==> config.mk <==
export PLATFORM = ihp-sg13g2
export DESIGN_NAME = uart_tx_arbiter
export DESIGN_NICKNAME = d
export VERILOG_FILES = /design/src/rtl/uart_tx_arbiter.sv
export SDC_FILE = /design/constraint.sdc
export NUM_CORES = 1
export LEC_CHECK = 0
export BUFFER_PORTS_ARGS = -buffer_cell sg13g2_buf_4
export CAP_MARGIN = 20
export CELL_PAD_IN_SITES_DETAIL_PLACEMENT = 0
export CELL_PAD_IN_SITES_GLOBAL_PLACEMENT = 1
export CORE_MARGIN = 20
export CORE_UTILIZATION = 48
export CTS_BUF_LIST = sg13g2_buf_16
export DETAILED_ROUTE_END_ITERATION = 8
export PLACE_DENSITY = 0.9
export REMOVE_ABC_BUFFERS = 1
export SYNTH_ARGS = -nofsm -noshare
export SYNTH_HDL_FRONTEND = slang
export SYNTH_SLANG_ARGS = --single-unit
==> constraint.sdc <==
create_clock -name i_clk -period 2.45 [get_ports i_clk]
set_clock_uncertainty 0.15 [all_clocks]
set_input_delay 0.1225 -clock i_clk [delete_from_list [all_inputs] [get_ports i_clk]]
set_output_delay 0.1225 -clock i_clk [all_outputs]
set_load 0.01 [all_outputs]
==> src/rtl/uart_tx_arbiter.sv <==
// Round-robin arbiter sharing one txuartlite between NREQ packet producers.
// A grant lasts a whole packet; a watchdog revokes it from a stalled owner.
module uart_tx_arbiter #(
   parameter int unsigned NREQ    = 3,
   parameter logic [23:0] TIMEOUT = 24'd100000
) (
   input  logic              i_clk,
   input  logic              i_reset_n,
   input  logic [NREQ-1:0]   i_req,
   input  logic [NREQ-1:0]   i_valid,
   input  logic [8*NREQ-1:0] i_data,
   input  logic [NREQ-1:0]   i_last,
   output logic [NREQ-1:0]   o_grant,
   output logic [NREQ-1:0]   o_ack,
   output logic [NREQ-1:0]   o_abort,
   output logic              o_busy,
   output logic              o_tx_stb,
   output logic [7:0]        o_tx_data,
   input  logic              i_tx_busy
);

   localparam int unsigned IdxW = (NREQ > 1) ? $clog2(NREQ) : 1;

   typedef enum logic [1:0] {StIdle, StArm, StGap} state_e;

   state_e          state;
   logic [IdxW-1:0] ptr;
   logic [IdxW-1:0] cur;
   logic [23:0]     wdog;
   logic            last_flag;

   logic [IdxW-1:0] pick;
   logic            pick_found;
   logic [NREQ-1:0] pick_onehot;
   logic [IdxW-1:0] nxt;
   logic            cur_req;
   logic            cur_valid;
   logic            cur_last;
   logic [7:0]      cur_data;

   // First pass covers indices at/after the pointer, second pass the wrapped part.
   always_comb begin
      pick        = '0;
      pick_found  = 1'b0;
      pick_onehot = '0;
      for (int k = 0; k < int'(NREQ); k++) begin
         if (!pick_found && i_req[k] && (IdxW'(k) >= ptr)) begin
            pick       = IdxW'(k);
            pick_found = 1'b1;
         end
      end
      for (int k = 0; k < int'(NREQ); k++) begin
         if (!pick_found && i_req[k]) begin
            pick       = IdxW'(k);
            pick_found = 1'b1;
         end
      end
      for (int k = 0; k < int'(NREQ); k++) begin
         pick_onehot[k] = pick_found && (pick == IdxW'(k));
      end
   end

   always_comb begin
      cur_req   = 1'b0;
      cur_valid = 1'b0;
      cur_last  = 1'b0;
      cur_data  = 8'h00;
      for (int k = 0; k < int'(NREQ); k++) begin
         if (cur == IdxW'(k)) begin
            cur_req   = i_req[k];
            cur_valid = i_valid[k];
            cur_last  = i_last[k];
            cur_data  = i_data[8*k +: 8];
         end
      end
      nxt = (cur == IdxW'(NREQ - 1)) ? '0 : cur + IdxW'(1);
   end

   always_ff @(posedge i_clk or negedge i_reset_n) begin
      if (!i_reset_n) begin
         state     <= StIdle;
         ptr       <= '0;
         cur       <= '0;
         wdog      <= '0;
         last_flag <= 1'b0;
         o_grant   <= '0;
         o_ack     <= '0;
         o_abort   <= '0;
         o_busy    <= 1'b0;
         o_tx_stb  <= 1'b0;
         o_tx_data <= 8'h00;
      end else begin
         o_ack    <= '0;
         o_abort  <= '0;
         o_tx_stb <= 1'b0;
         unique case (state)
            StIdle: begin
               if (pick_found) begin
                  o_grant <= pick_onehot;
                  o_busy  <= 1'b1;
                  cur     <= pick;
                  wdog    <= '0;
                  state   <= StArm;
               end
            end
            StArm: begin
               if (cur_valid && cur_req && !i_tx_busy) begin
                  o_tx_data <= cur_data;
                  o_tx_stb  <= 1'b1;
                  o_ack     <= o_grant;
                  last_flag <= cur_last;
                  state     <= StGap;
               end else if (!cur_req) begin
                  o_grant <= '0;
                  o_busy  <= 1'b0;
                  ptr     <= nxt;
                  state   <= StIdle;
               end else if (!i_tx_busy) begin
                  // Watchdog only runs while the UART itself is free to take a byte.
                  if (wdog == TIMEOUT - 24'd1) begin
                     o_abort <= o_grant;
                     o_grant <= '0;
                     o_busy  <= 1'b0;
                     ptr     <= nxt;
                     state   <= StIdle;
                  end else begin
                     wdog <= wdog + 24'd1;
                  end
               end
            end
            StGap: begin
               // One idle cycle lets txuartlite raise busy before the next accept.
               wdog <= '0;
               if (last_flag) begin
                  o_grant <= '0;
                  o_busy  <= 1'b0;
                  ptr     <= nxt;
                  state   <= StIdle;
               end else begin
                  state <= StArm;
               end
            end
            default: state <= StIdle;
         endcase
      end
   end

endmodule
# Word-level counts from Yosys, hierarchy flattened

Cells that the tools add are included.

$add $sub $neg: 2
Magnitude comparators: 3
Eq/ne operators: 17
Muxes and demuxes: 66
Reduce and logical (&&, ||, !) cells: 30

Operators with widths:

| operator              | number |
|---|---|
| $mux 24               | 5 |
| $pmux 24 s3           | 1 |
| $mux 3                | 13 |
| $mux 2                | 15 |
| $mux 1                | 25 |
| $add 24x1->24 const B | 1 |
| $eq 24x17->1 const B  | 1 |
| $mux 8                | 3 |
| $logic_and 1x1->1     | 13 |
| $ne 2x2->1 const B    | 6 |
| $reduce_and 6->1      | 2 |
| $pmux 3 s3            | 1 |
| $ne 4x4->1 const B    | 2 |
| $eq 2x1->1 const B    | 3 |
| $eq 2x2->1 const B    | 3 |
| $logic_not 1->1       | 6 |
| $logic_not 2->1       | 3 |
| $ne 3x3->1 const B    | 2 |
| $pmux 2 s3            | 1 |
| $reduce_and 5->1      | 1 |
| $ge 1x2->1 const A    | 2 |
| $pmux 2 s2            | 1 |
| $reduce_and 2->1      | 2 |
| $pmux 1 s3            | 1 |
| other kinds (5)       | 5 |

Register bits after elaboration: 50
Output and inout bits: 19
Word-level logic and storage cells: 129

# Depth between registers and ports, before layout

Gate-level depths: netlist of run 1.

Depth after elaboration: 24
Gate-level depth with buffers: 9
Mapped depth without buffers: 6

# Least setup slack after synthesis of run 1

No wires, ideal clock.

Path kind: register -> register
From: reg wdog[0]
To: reg wdog[23]
Setup time: 0.118 ns
Arrival: 1.349 ns
Data required time: 2.182 ns
Slack: 0.833 ns
Cell stages (with the launch flop): 8
Buffers on the path: 1
Cells stage by stage: dfrbpq_1 buf_8 nand4_1 nor4_2 nand4_1 nor3_2 nand3_1 mux2_1

Cells in the longest elaborated chain, start to end: 6
Elaborated cells between the ends (all ways): 9
Those cells by class: 1 x add/sub; 2 x eq/ne; 5 x mux; 1 x reduce/logical

Ends and longest elaborated chain:

| what                   | line | text |
|---|---|---|
| start, declared        | 29   | `logic [23:0] wdog;` |
| start signal, assigned | 127  | `wdog <= wdog + 24'd1;` |
| $add 24x1->24          | 127  |  |
| $mux 24                | 120  | `if (wdog == TIMEOUT - 24'd1) begin` |
| $mux 24                | 118  | `end else if (!i_tx_busy) begin` |
| $mux 24                | 113  | `end else if (!cur_req) begin` |
| $mux 24                | 107  | `if (cur_valid && cur_req && !i_tx_busy) begin` |
| $pmux 24 s3            | 96   | `unique case (state)` |

Several ways; a longest one is shown, not always the timed one. The select of a mux whose other input is x is not followed.
A chain may end at the register's enable or synchronous reset.

# Worst setup path after layout of run 1

From: reg wdog[12]
To: reg wdog[2]

Cells in the longest elaborated chain, start to end: 3

Ends and longest elaborated chain:

| what                       | line |
|---|---|
| $eq 24x17->1               | 120 |
| $ne 2x2->1 (no line)       | -- |
| $reduce_and 6->1 (no line) | -- |

No other way between the ends.

==> impl_summary.md, run 1 <==
Yosys
The synthesized netlist contains 30 unique library cells. After synthesis, the largest family of logic cells by area is simple AND/OR/NAND/NOR gates. The proportion of synthesized chip area in sequential cells is 51.7%. After synthesis the cells add up to 4730 um^2. Of all cell types, the one taking the most synthesized area is dfrbpq_1. The post-synthesis instance total is 280.

By area the synthesized netlist is led by dfrbpq_1, mux2_1, nor2_1. The area fraction in and, or, nand and nor cells after synthesis is 22.5%. The share of synthesized area in the top cell type comes to 51.7%. In the synthesized netlist the dominant register cell turns out to be dfrbpq_1. The average cell area after synthesis is 16.9 um^2. The share of the synthesized area in compound gates (AO/OA/AOI/OAI) is 12.1%.

The Yosys warning count is 1. The number of register bits inferred by synthesis is 50. Multiplexer cells account for 6.13% of the synthesized area. The fraction of synthesized cell area in xor and xnor cells is 3.37%.

Floorplanning
The width of the die is 139 um. The placement row count is 25. In this run the standard cell core region covers 9340 um^2. The y dimension of the die is 139 um. During tapcell insertion the tool placed 0 well taps. The number of top-level design ports is 55. The starting density of the core is 50.7%.

The die covers 19400 um^2.

Global routing
The pin count of the biggest net entering global routing is 9. The overall overflow remaining after global route is 0. The wire length of the first global-routing pass is 14200 um. Across every metal layer, demand over resource in global routing totals 6.47%. The via count of the first global-routing pass is 2267. The initial antenna violation count is 0.

Pwr
The share of total power dissipated in combinational logic is 22.4%. In this run the power spent charging and discharging nets is 0.000639 W. The standby leakage power is 252 nW. The sequential cell fraction of total power is 49.6%.

The worst-case IR drop observed on VDD is 0.00479 V. Power spread over the standard cell area amounts to 466 nW/um^2. The power share of the clock group is 28.0%. The switching share of power is 22.8%. The internal power of the cells totals 0.00216 W.

Clock tree
For this design, the sink count on the clock tree is 50. The tree is rooted in a buf_16. The CTS buffer count is 9.

At the later pin of the worst-skew pair, clock insertion delay measures 0.16 ns. The clock-pin slew on the worst setup and hold paths is 0.02 ns. The TritonCTS clock tree is built. The H-tree depth is 3.

The count of buffers added by post-CTS timing repair for setup is 0. The number of hold buffers added after CTS was 0. The maximum clock path buffer count is 2. The number of gates resized after cts is 0.

STA
The worst hold slack is 0.0264 ns. The worst path setup slack after routing is 0.576 ns. The peak clock frequency supported by timing is 0.533 GHz. The number of max-fanout violations in the final report is 0. Setup repair after global routing left no endpoint under its margin. The final count of negative-setup-slack endpoints is 0. The number of max-slew violations in the final report is 0. The final hold violation count was 0. The transition at the pin with the smallest max-transition slack is 0.383 ns. The minimum period implied by the final worst setup slack is 1.87 ns. Setup total negative slack on the finished layout was measured at 0 ns. Dividing the final minimum period by the clock period gives 76.5%. The normalized max-slew margin is 84.7%.

Route
The DRC violation total after the first TritonRoute iteration is 160. The number of design rule violations left after detail routing is 0. After detailed routing, the number of vias per cell comes to 6.14. The count of antenna-violating nets left after detailed routing is 0.

The overall routed net length is 8980 um. The overall via count from detail_route is 2205. The first detailed-routing pass ran for 4 iterations. After detailed routing, the average wire length per cell comes to 25.0 um.

Placed design
The half-perimeter wire length of the detailed placement result is 7080 um. At the end of routability-driven placement, the weighted congestion stood at 0.587. Once placement finished, the instance area stood at 5570 um^2. The number of port buffers is 54.

Before CTS, the worst setup slack after placement is 0.588 ns.

Worst setup path
The start-to-end type of the worst setup path is reg -> reg. The startpoint identified for the worst register-to-register timing path is wdog[12]. On the critical path the largest part of the delay comes from simple AND/OR/NAND/NOR gates. The critical path goes through or4_1 -> nor4_1 -> nand4_1 -> a21oi_2 -> buf_1 -> o21ai_1 -> o21ai_1. For this design, the slowest cell found on the critical path is nand4_1. The largest single stage delay on the critical path is 0.41 ns. The number of buffer and inverter stages on the critical path is 1. STA classifies the critical path endpoint as a flop. The sort of element at the start of the critical path is a flop. The cell that appears most often on the critical path is o21ai_1. Data on the critical path is required at its endpoint by 2.32 ns. The arrival time of data at the critical path endpoint is 1.75 ns. Of all nets on the critical path, the largest fanout is 8. The critical path starts at wdog[12].

Min path
The min-delay analysis places its worst path in the category in -> async.

Finish
Once layout is complete, the utilization of the core stands at 64.3%. The final design instance area without fill is 6010 um^2. Relative to the synthesized area, the layout overhead comes to 27.0%.

The final layout contains 391 nets. In the final layout, the share of cells above drive strength 1 is 18.4%. 0 antenna diodes ended up in the layout.

Status
The run finished with clean final reports.

Job
The tool flagged a number of max-cap violations equal to 0.
cell type report:
class / instances / area [um^2]
Sequential cell: 50 / 2450
Clock inverter: 6 / 32.7
Clock buffer: 9 / 408
Fill cell: 453 / 3330
Multi-Input combinational cell: 201 / 2090
Timing Repair Buffer: 75 / 936
Inverter: 18 / 98.0
sequential cells by signal, summed over array words and instances, names as in the netlist:
register and cells:
last_flag 1, state 2, o_grant 3, o_tx_data 8
cur 2, o_busy 1, o_ack 3, o_tx_stb 1
wdog 24, o_abort 3, ptr 2
cells by family (layout without fill, tap and decap cells):
group / after synthesis / in the layout
xor+xnor: 11 / 11
mux: 16 / 16
buf+inv: 29 / 108
simple gates: 118 / 118
compound gates: 56 / 56
flops: 50 / 50
stage by stage:
stage / cells / power (W)
2_1_floorplan: 269 / 0.00174
3_3_place_gp: 344 / 0.00202
3_5_place_dp: 344 / 0.00203
4_1_cts: 359 / 0.00283
5_1_grt: 359 / 0.00292
6_report: 359 / 0.00280
final timing paths:
check | end | slack (ns) | cells past startpoint
min reg2reg | o_tx_data[7] | 0.13 | 2
max | wdog[2] | 0.58 | 7
max reg2reg | wdog[2] | 0.58 | 7
min | ptr[1] | 0.03 | 1
max in group asynchronous | wdog[12] | 1.39 | 4
min in group i_clk | o_tx_data[7] | 0.03 | 3
cell usage in the layout, fill, tap and decap left out, types with 7 or more instances in the layout:
| master | synthesis | final |
|---|---|---|
| a21o_1 | 8 | 8 |
| a21oi_1 | 9 | 9 |
| a22oi_1 | 10 | 10 |
| buf_1 | 9 | 21 |
| buf_16 | 0 | 9 |
| buf_4 | 0 | 54 |
| dfrbpq_1 | 50 | 50 |
| inv_1 | 18 | 24 |
| mux2_1 | 16 | 16 |
| nand2_1 | 21 | 21 |
| nand3_1 | 7 | 7 |
| nor2_1 | 38 | 38 |
| nor3_1 | 8 | 8 |
| nor4_1 | 11 | 11 |
| o21ai_1 | 26 | 26 |
| xnor2_1 | 11 | 11 |
power by group through the flow:
| stage | sequential, W | combinational, W | clock (W) |
|---|---|---|---|
| 6_report | 0.00139 | 0.000626 | 0.000785 |
| 2_1_floorplan | 0.00142 | 0.000326 | 0 |
| 4_1_cts | 0.00139 | 0.000634 | 0.000798 |
| 5_1_grt | 0.00141 | 0.000690 | 0.000820 |
| 3_5_place_dp | 0.00140 | 0.000632 | 0 |
| 3_3_place_gp | 0.00140 | 0.000621 | 0 |
Yosys cell counts (9+ instances only):
cell type / count
a22oi_1: 10
nand2_1: 21
dfrbpq_1: 50
buf_1: 9
nor2_1: 38
inv_1: 18
a21oi_1: 9
mux2_1: 16
nor4_1: 11
o21ai_1: 26
xnor2_1: 11
layer usage:
metal	up-vias	track usage, %	wire [um]
Metal5	-	0	0
Metal4	0	0	206
Metal3	49	10.1	4090
Metal2	970	16.6	4690
Metal1	1186	-	-
No activity file was read; power rests on OpenSTA's default activity.
==> run 2: changes to the inputs <==
- CORE_UTILIZATION: 48 -> 40
- PLACE_DENSITY: 0.9 -> 0.8
- clock period: 2.45 -> 1.63 ns (I/O delays scaled with it)
==> run 2 against run 1 <==
Routed wire length rose by 4.0%. Non-clock buffer count rose by 38. Cell count rose by 11%. Global-route usage fell by 0.44 points. Die area rose by 14%. Count of clock-buffer cells in the layout did not move. First-iteration DRC count fell by 49%. Clock power rose by 50%. Setup slack got worse by 0.51 ns. Maximum frequency rose by 20%. Total power rose by 54%. Combinational power rose by 68%.
==> impl_summary.md, run 2 (synthesized netlist as in run 1, its figures left out) <==
Worst setup path
The sort of element at the start of the critical path is a flop. The largest incremental delay on the critical path is 0.28 ns. The critical path is of the reg -> reg type.

For the worst setup path, the data arrival time is 1.46 ns. The worst setup path is captured at a flop. The critical path goes through nand4_1 -> buf_2 -> nor2_2 -> nand4_1 -> a221oi_1 -> nand2_1 -> mux2_1. Along the worst path, the maximum fanout reaches 5.

The critical path's slowest cell is a221oi_1. The required time of the worst setup path is 1.53 ns. The cell type with the highest occurrence count on the critical path is nand4_1.

Finish
wdog holds more flip-flops than any other register. The most common cell after layout, fill and taps aside is buf_4. The register with the most flip-flops in the layout has 24 of them. The library cells used most frequently in the layout, excluding fill and tap cells, are buf_4, dfrbpq_1, buf_1. The antenna cell count is 0. From synthesis to final layout, the design area changed by 36.6%. Cells fill 56.3% of the core in the end. The largest registers in the layout are wdog: 24 flops, o_tx_data: 8 flops.

The final net count is 429. Fill cells in the final layout number 609. Of the cells placed in the final design, the portion with a size suffix greater than 1 is 20.7%.

Route
The count of antenna-violating nets left after detailed routing is 0. The number of search-and-repair iterations in the first detailed-routing pass is 4. The number of design rule violations left after detail routing is 0. The Metal4 wire length is 98 um. The vias per cell is 5.73.

The total Metal3 wirelength after detailed routing is 4260 um. The routed length on Metal2 is 4980 um. The routed wire length per instance is 23.5 um.

The overall routed net length is 9340 um. The DRC violation total after the first TritonRoute iteration is 81. Across all layers, the routed design uses 2274 vias.

STA
Setup violations remaining at the end of the flow were counted as 0. For the pin with the worst max-slew slack, the measured transition is 0.306 ns. The worst path needs 1.57 ns of the cycle, external delays included.

The worst hold slack is 0.0133 ns. The final hold violation count is 0. The number of max-slew violations in the final report is 0. Based on the critical path, the design can be clocked at up to 0.638 GHz. The share of the clock period used by the worst path is 96.2%. The normalized max-slew margin is 87.8%. The number of max-fanout violations in the final report is 0.

Floorplanning
The region available for standard cell placement spans 11500 um^2. 55 I/O pins were placed. The placement row count is 28. The starting density of the core is 41.2%. In this run the vertical extent of the chip is 149 um.

The die covers 22100 um^2. Tap insertion was completed with 0 tapcells. Measured along the x axis, the die boundary spans 149 um.

Job
The number of violations of the max-capacitance limit is 0.

Pwr
IR analysis of the VDD net gives a maximum drop of 0.00497 V. The power per unit of standard cell area is 667 nW/um^2. In this run the static leakage power is 363 nW.

Clock tree
The maximum clock path buffer count is 2. TritonCTS created 9 clock buffers. The clock sink total is 50. The clock-pin slew on the worst setup and hold paths is 0.02 ns. The TritonCTS clock tree is built. The H-tree depth is 3.

The library cell used as clock root buffer is buf_16. The clock reaches the later pin of the worst-skew pair after 0.16 ns.

Global routing
The initial antenna violation count came to 0. The pin count of the biggest net entering global routing is 9. The wire length of the first global-routing pass is 15000 um. The via count of the first global-routing pass is 2463. The overall overflow remaining after global route is 0. The overall routing resource usage is 6.03%.

Placed design
Routability-driven placement finished with a final weighted congestion of 0.593. The number of port buffers is 54. Summed over all nets, the half-perimeter wirelength after detailed placement is 7370 um.

Status
The flow ran to the end, and the final reports show no timing, DRC or antenna violations.

Min path
In this run the worst hold path is classified as in -> reg.
-- run 2: critical path, delay by kind of cell (launching register included) --
family | cells | cell delay, ns
compound gates | 1 | 0.28
buf+inv | 1 | 0.13
flops | 1 | 0.20
mux | 1 | 0.16
simple gates | 4 | 0.52
-- run 2: report_power, final --
part           internal (W)  switching [W]  total, W
clock              0.000813       0.000363   0.00118
sequential          0.00198       0.000102   0.00209
combinational      0.000540       0.000511   0.00105
total               0.00334       0.000975   0.00431
-- run 2: repair_timing --
action                                 4_1_cts  5_1_grt
setup buffers                                0        4
setup endpoints to repair                    2       21
resized for setup                            0        9
hold buffers                                 9        0
endpoints found under the hold margin       11        0
pin swaps                                    1        7
-- run 2: path summary, 6_finish.rpt --
kind | from | endpoint | slack (ns) | cells past startpoint
max in group asynchronous | i_reset_n | wdog[11] | 0.49 | 4
hold reg to reg | o_tx_data[7] | o_tx_data[7] | 0.13 | 2
setup reg to reg | wdog[3] | ptr[0] | 0.06 | 7
setup / recovery | wdog[3] | ptr[0] | 0.06 | 7
hold / removal | i_last[2] | last_flag | 0.01 | 3
min in group asynchronous | i_reset_n | cur[0] | 0.34 | 2
-- run 2: layer usage --
layer / GRT usage, % / up-vias / share of wire [%]
Metal1: - / 1255 / -
Metal2: 15.2 / 992 / 53
Metal3: 9.58 / 27 / 46
Metal4: 0 / 0 / 1.0
Metal5: 0 / - / 0
-- run 2: cell type report --
| class | count | area, um^2 | share of cell area [%] |
|---|---|---|---|
| sequential | 50 | 2450 | 37.9 |
| multi-input combinational | 201 | 2110 | 32.7 |
| timing repair buffer | 113 | 1360 | 21.0 |
| clock buffer | 9 | 408 | 6.31 |
| inverter | 18 | 98.0 | 1.52 |
| clock inverter | 6 | 32.7 | 0.505 |
-- run 2: stage by stage --
| stage | instances | TNS (ns) | setup WS, ns | area [um^2] | total power, W |
|---|---|---|---|---|---|
| floorplan | 269 | -0.339 | -0.0887 | 4640 | 0.00262 |
| global placement | 369 | 0 | 0.0830 | 5800 | 0.00309 |
| detailed placement | 369 | 0 | 0.00458 | 5800 | 0.00311 |
| CTS | 393 | 0 | 0.00650 | 6380 | 0.00432 |
| global route | 397 | -0.0733 | -0.0303 | 6460 | 0.00451 |
| finish | 397 | 0 | 0.0620 | 6460 | 0.00431 |
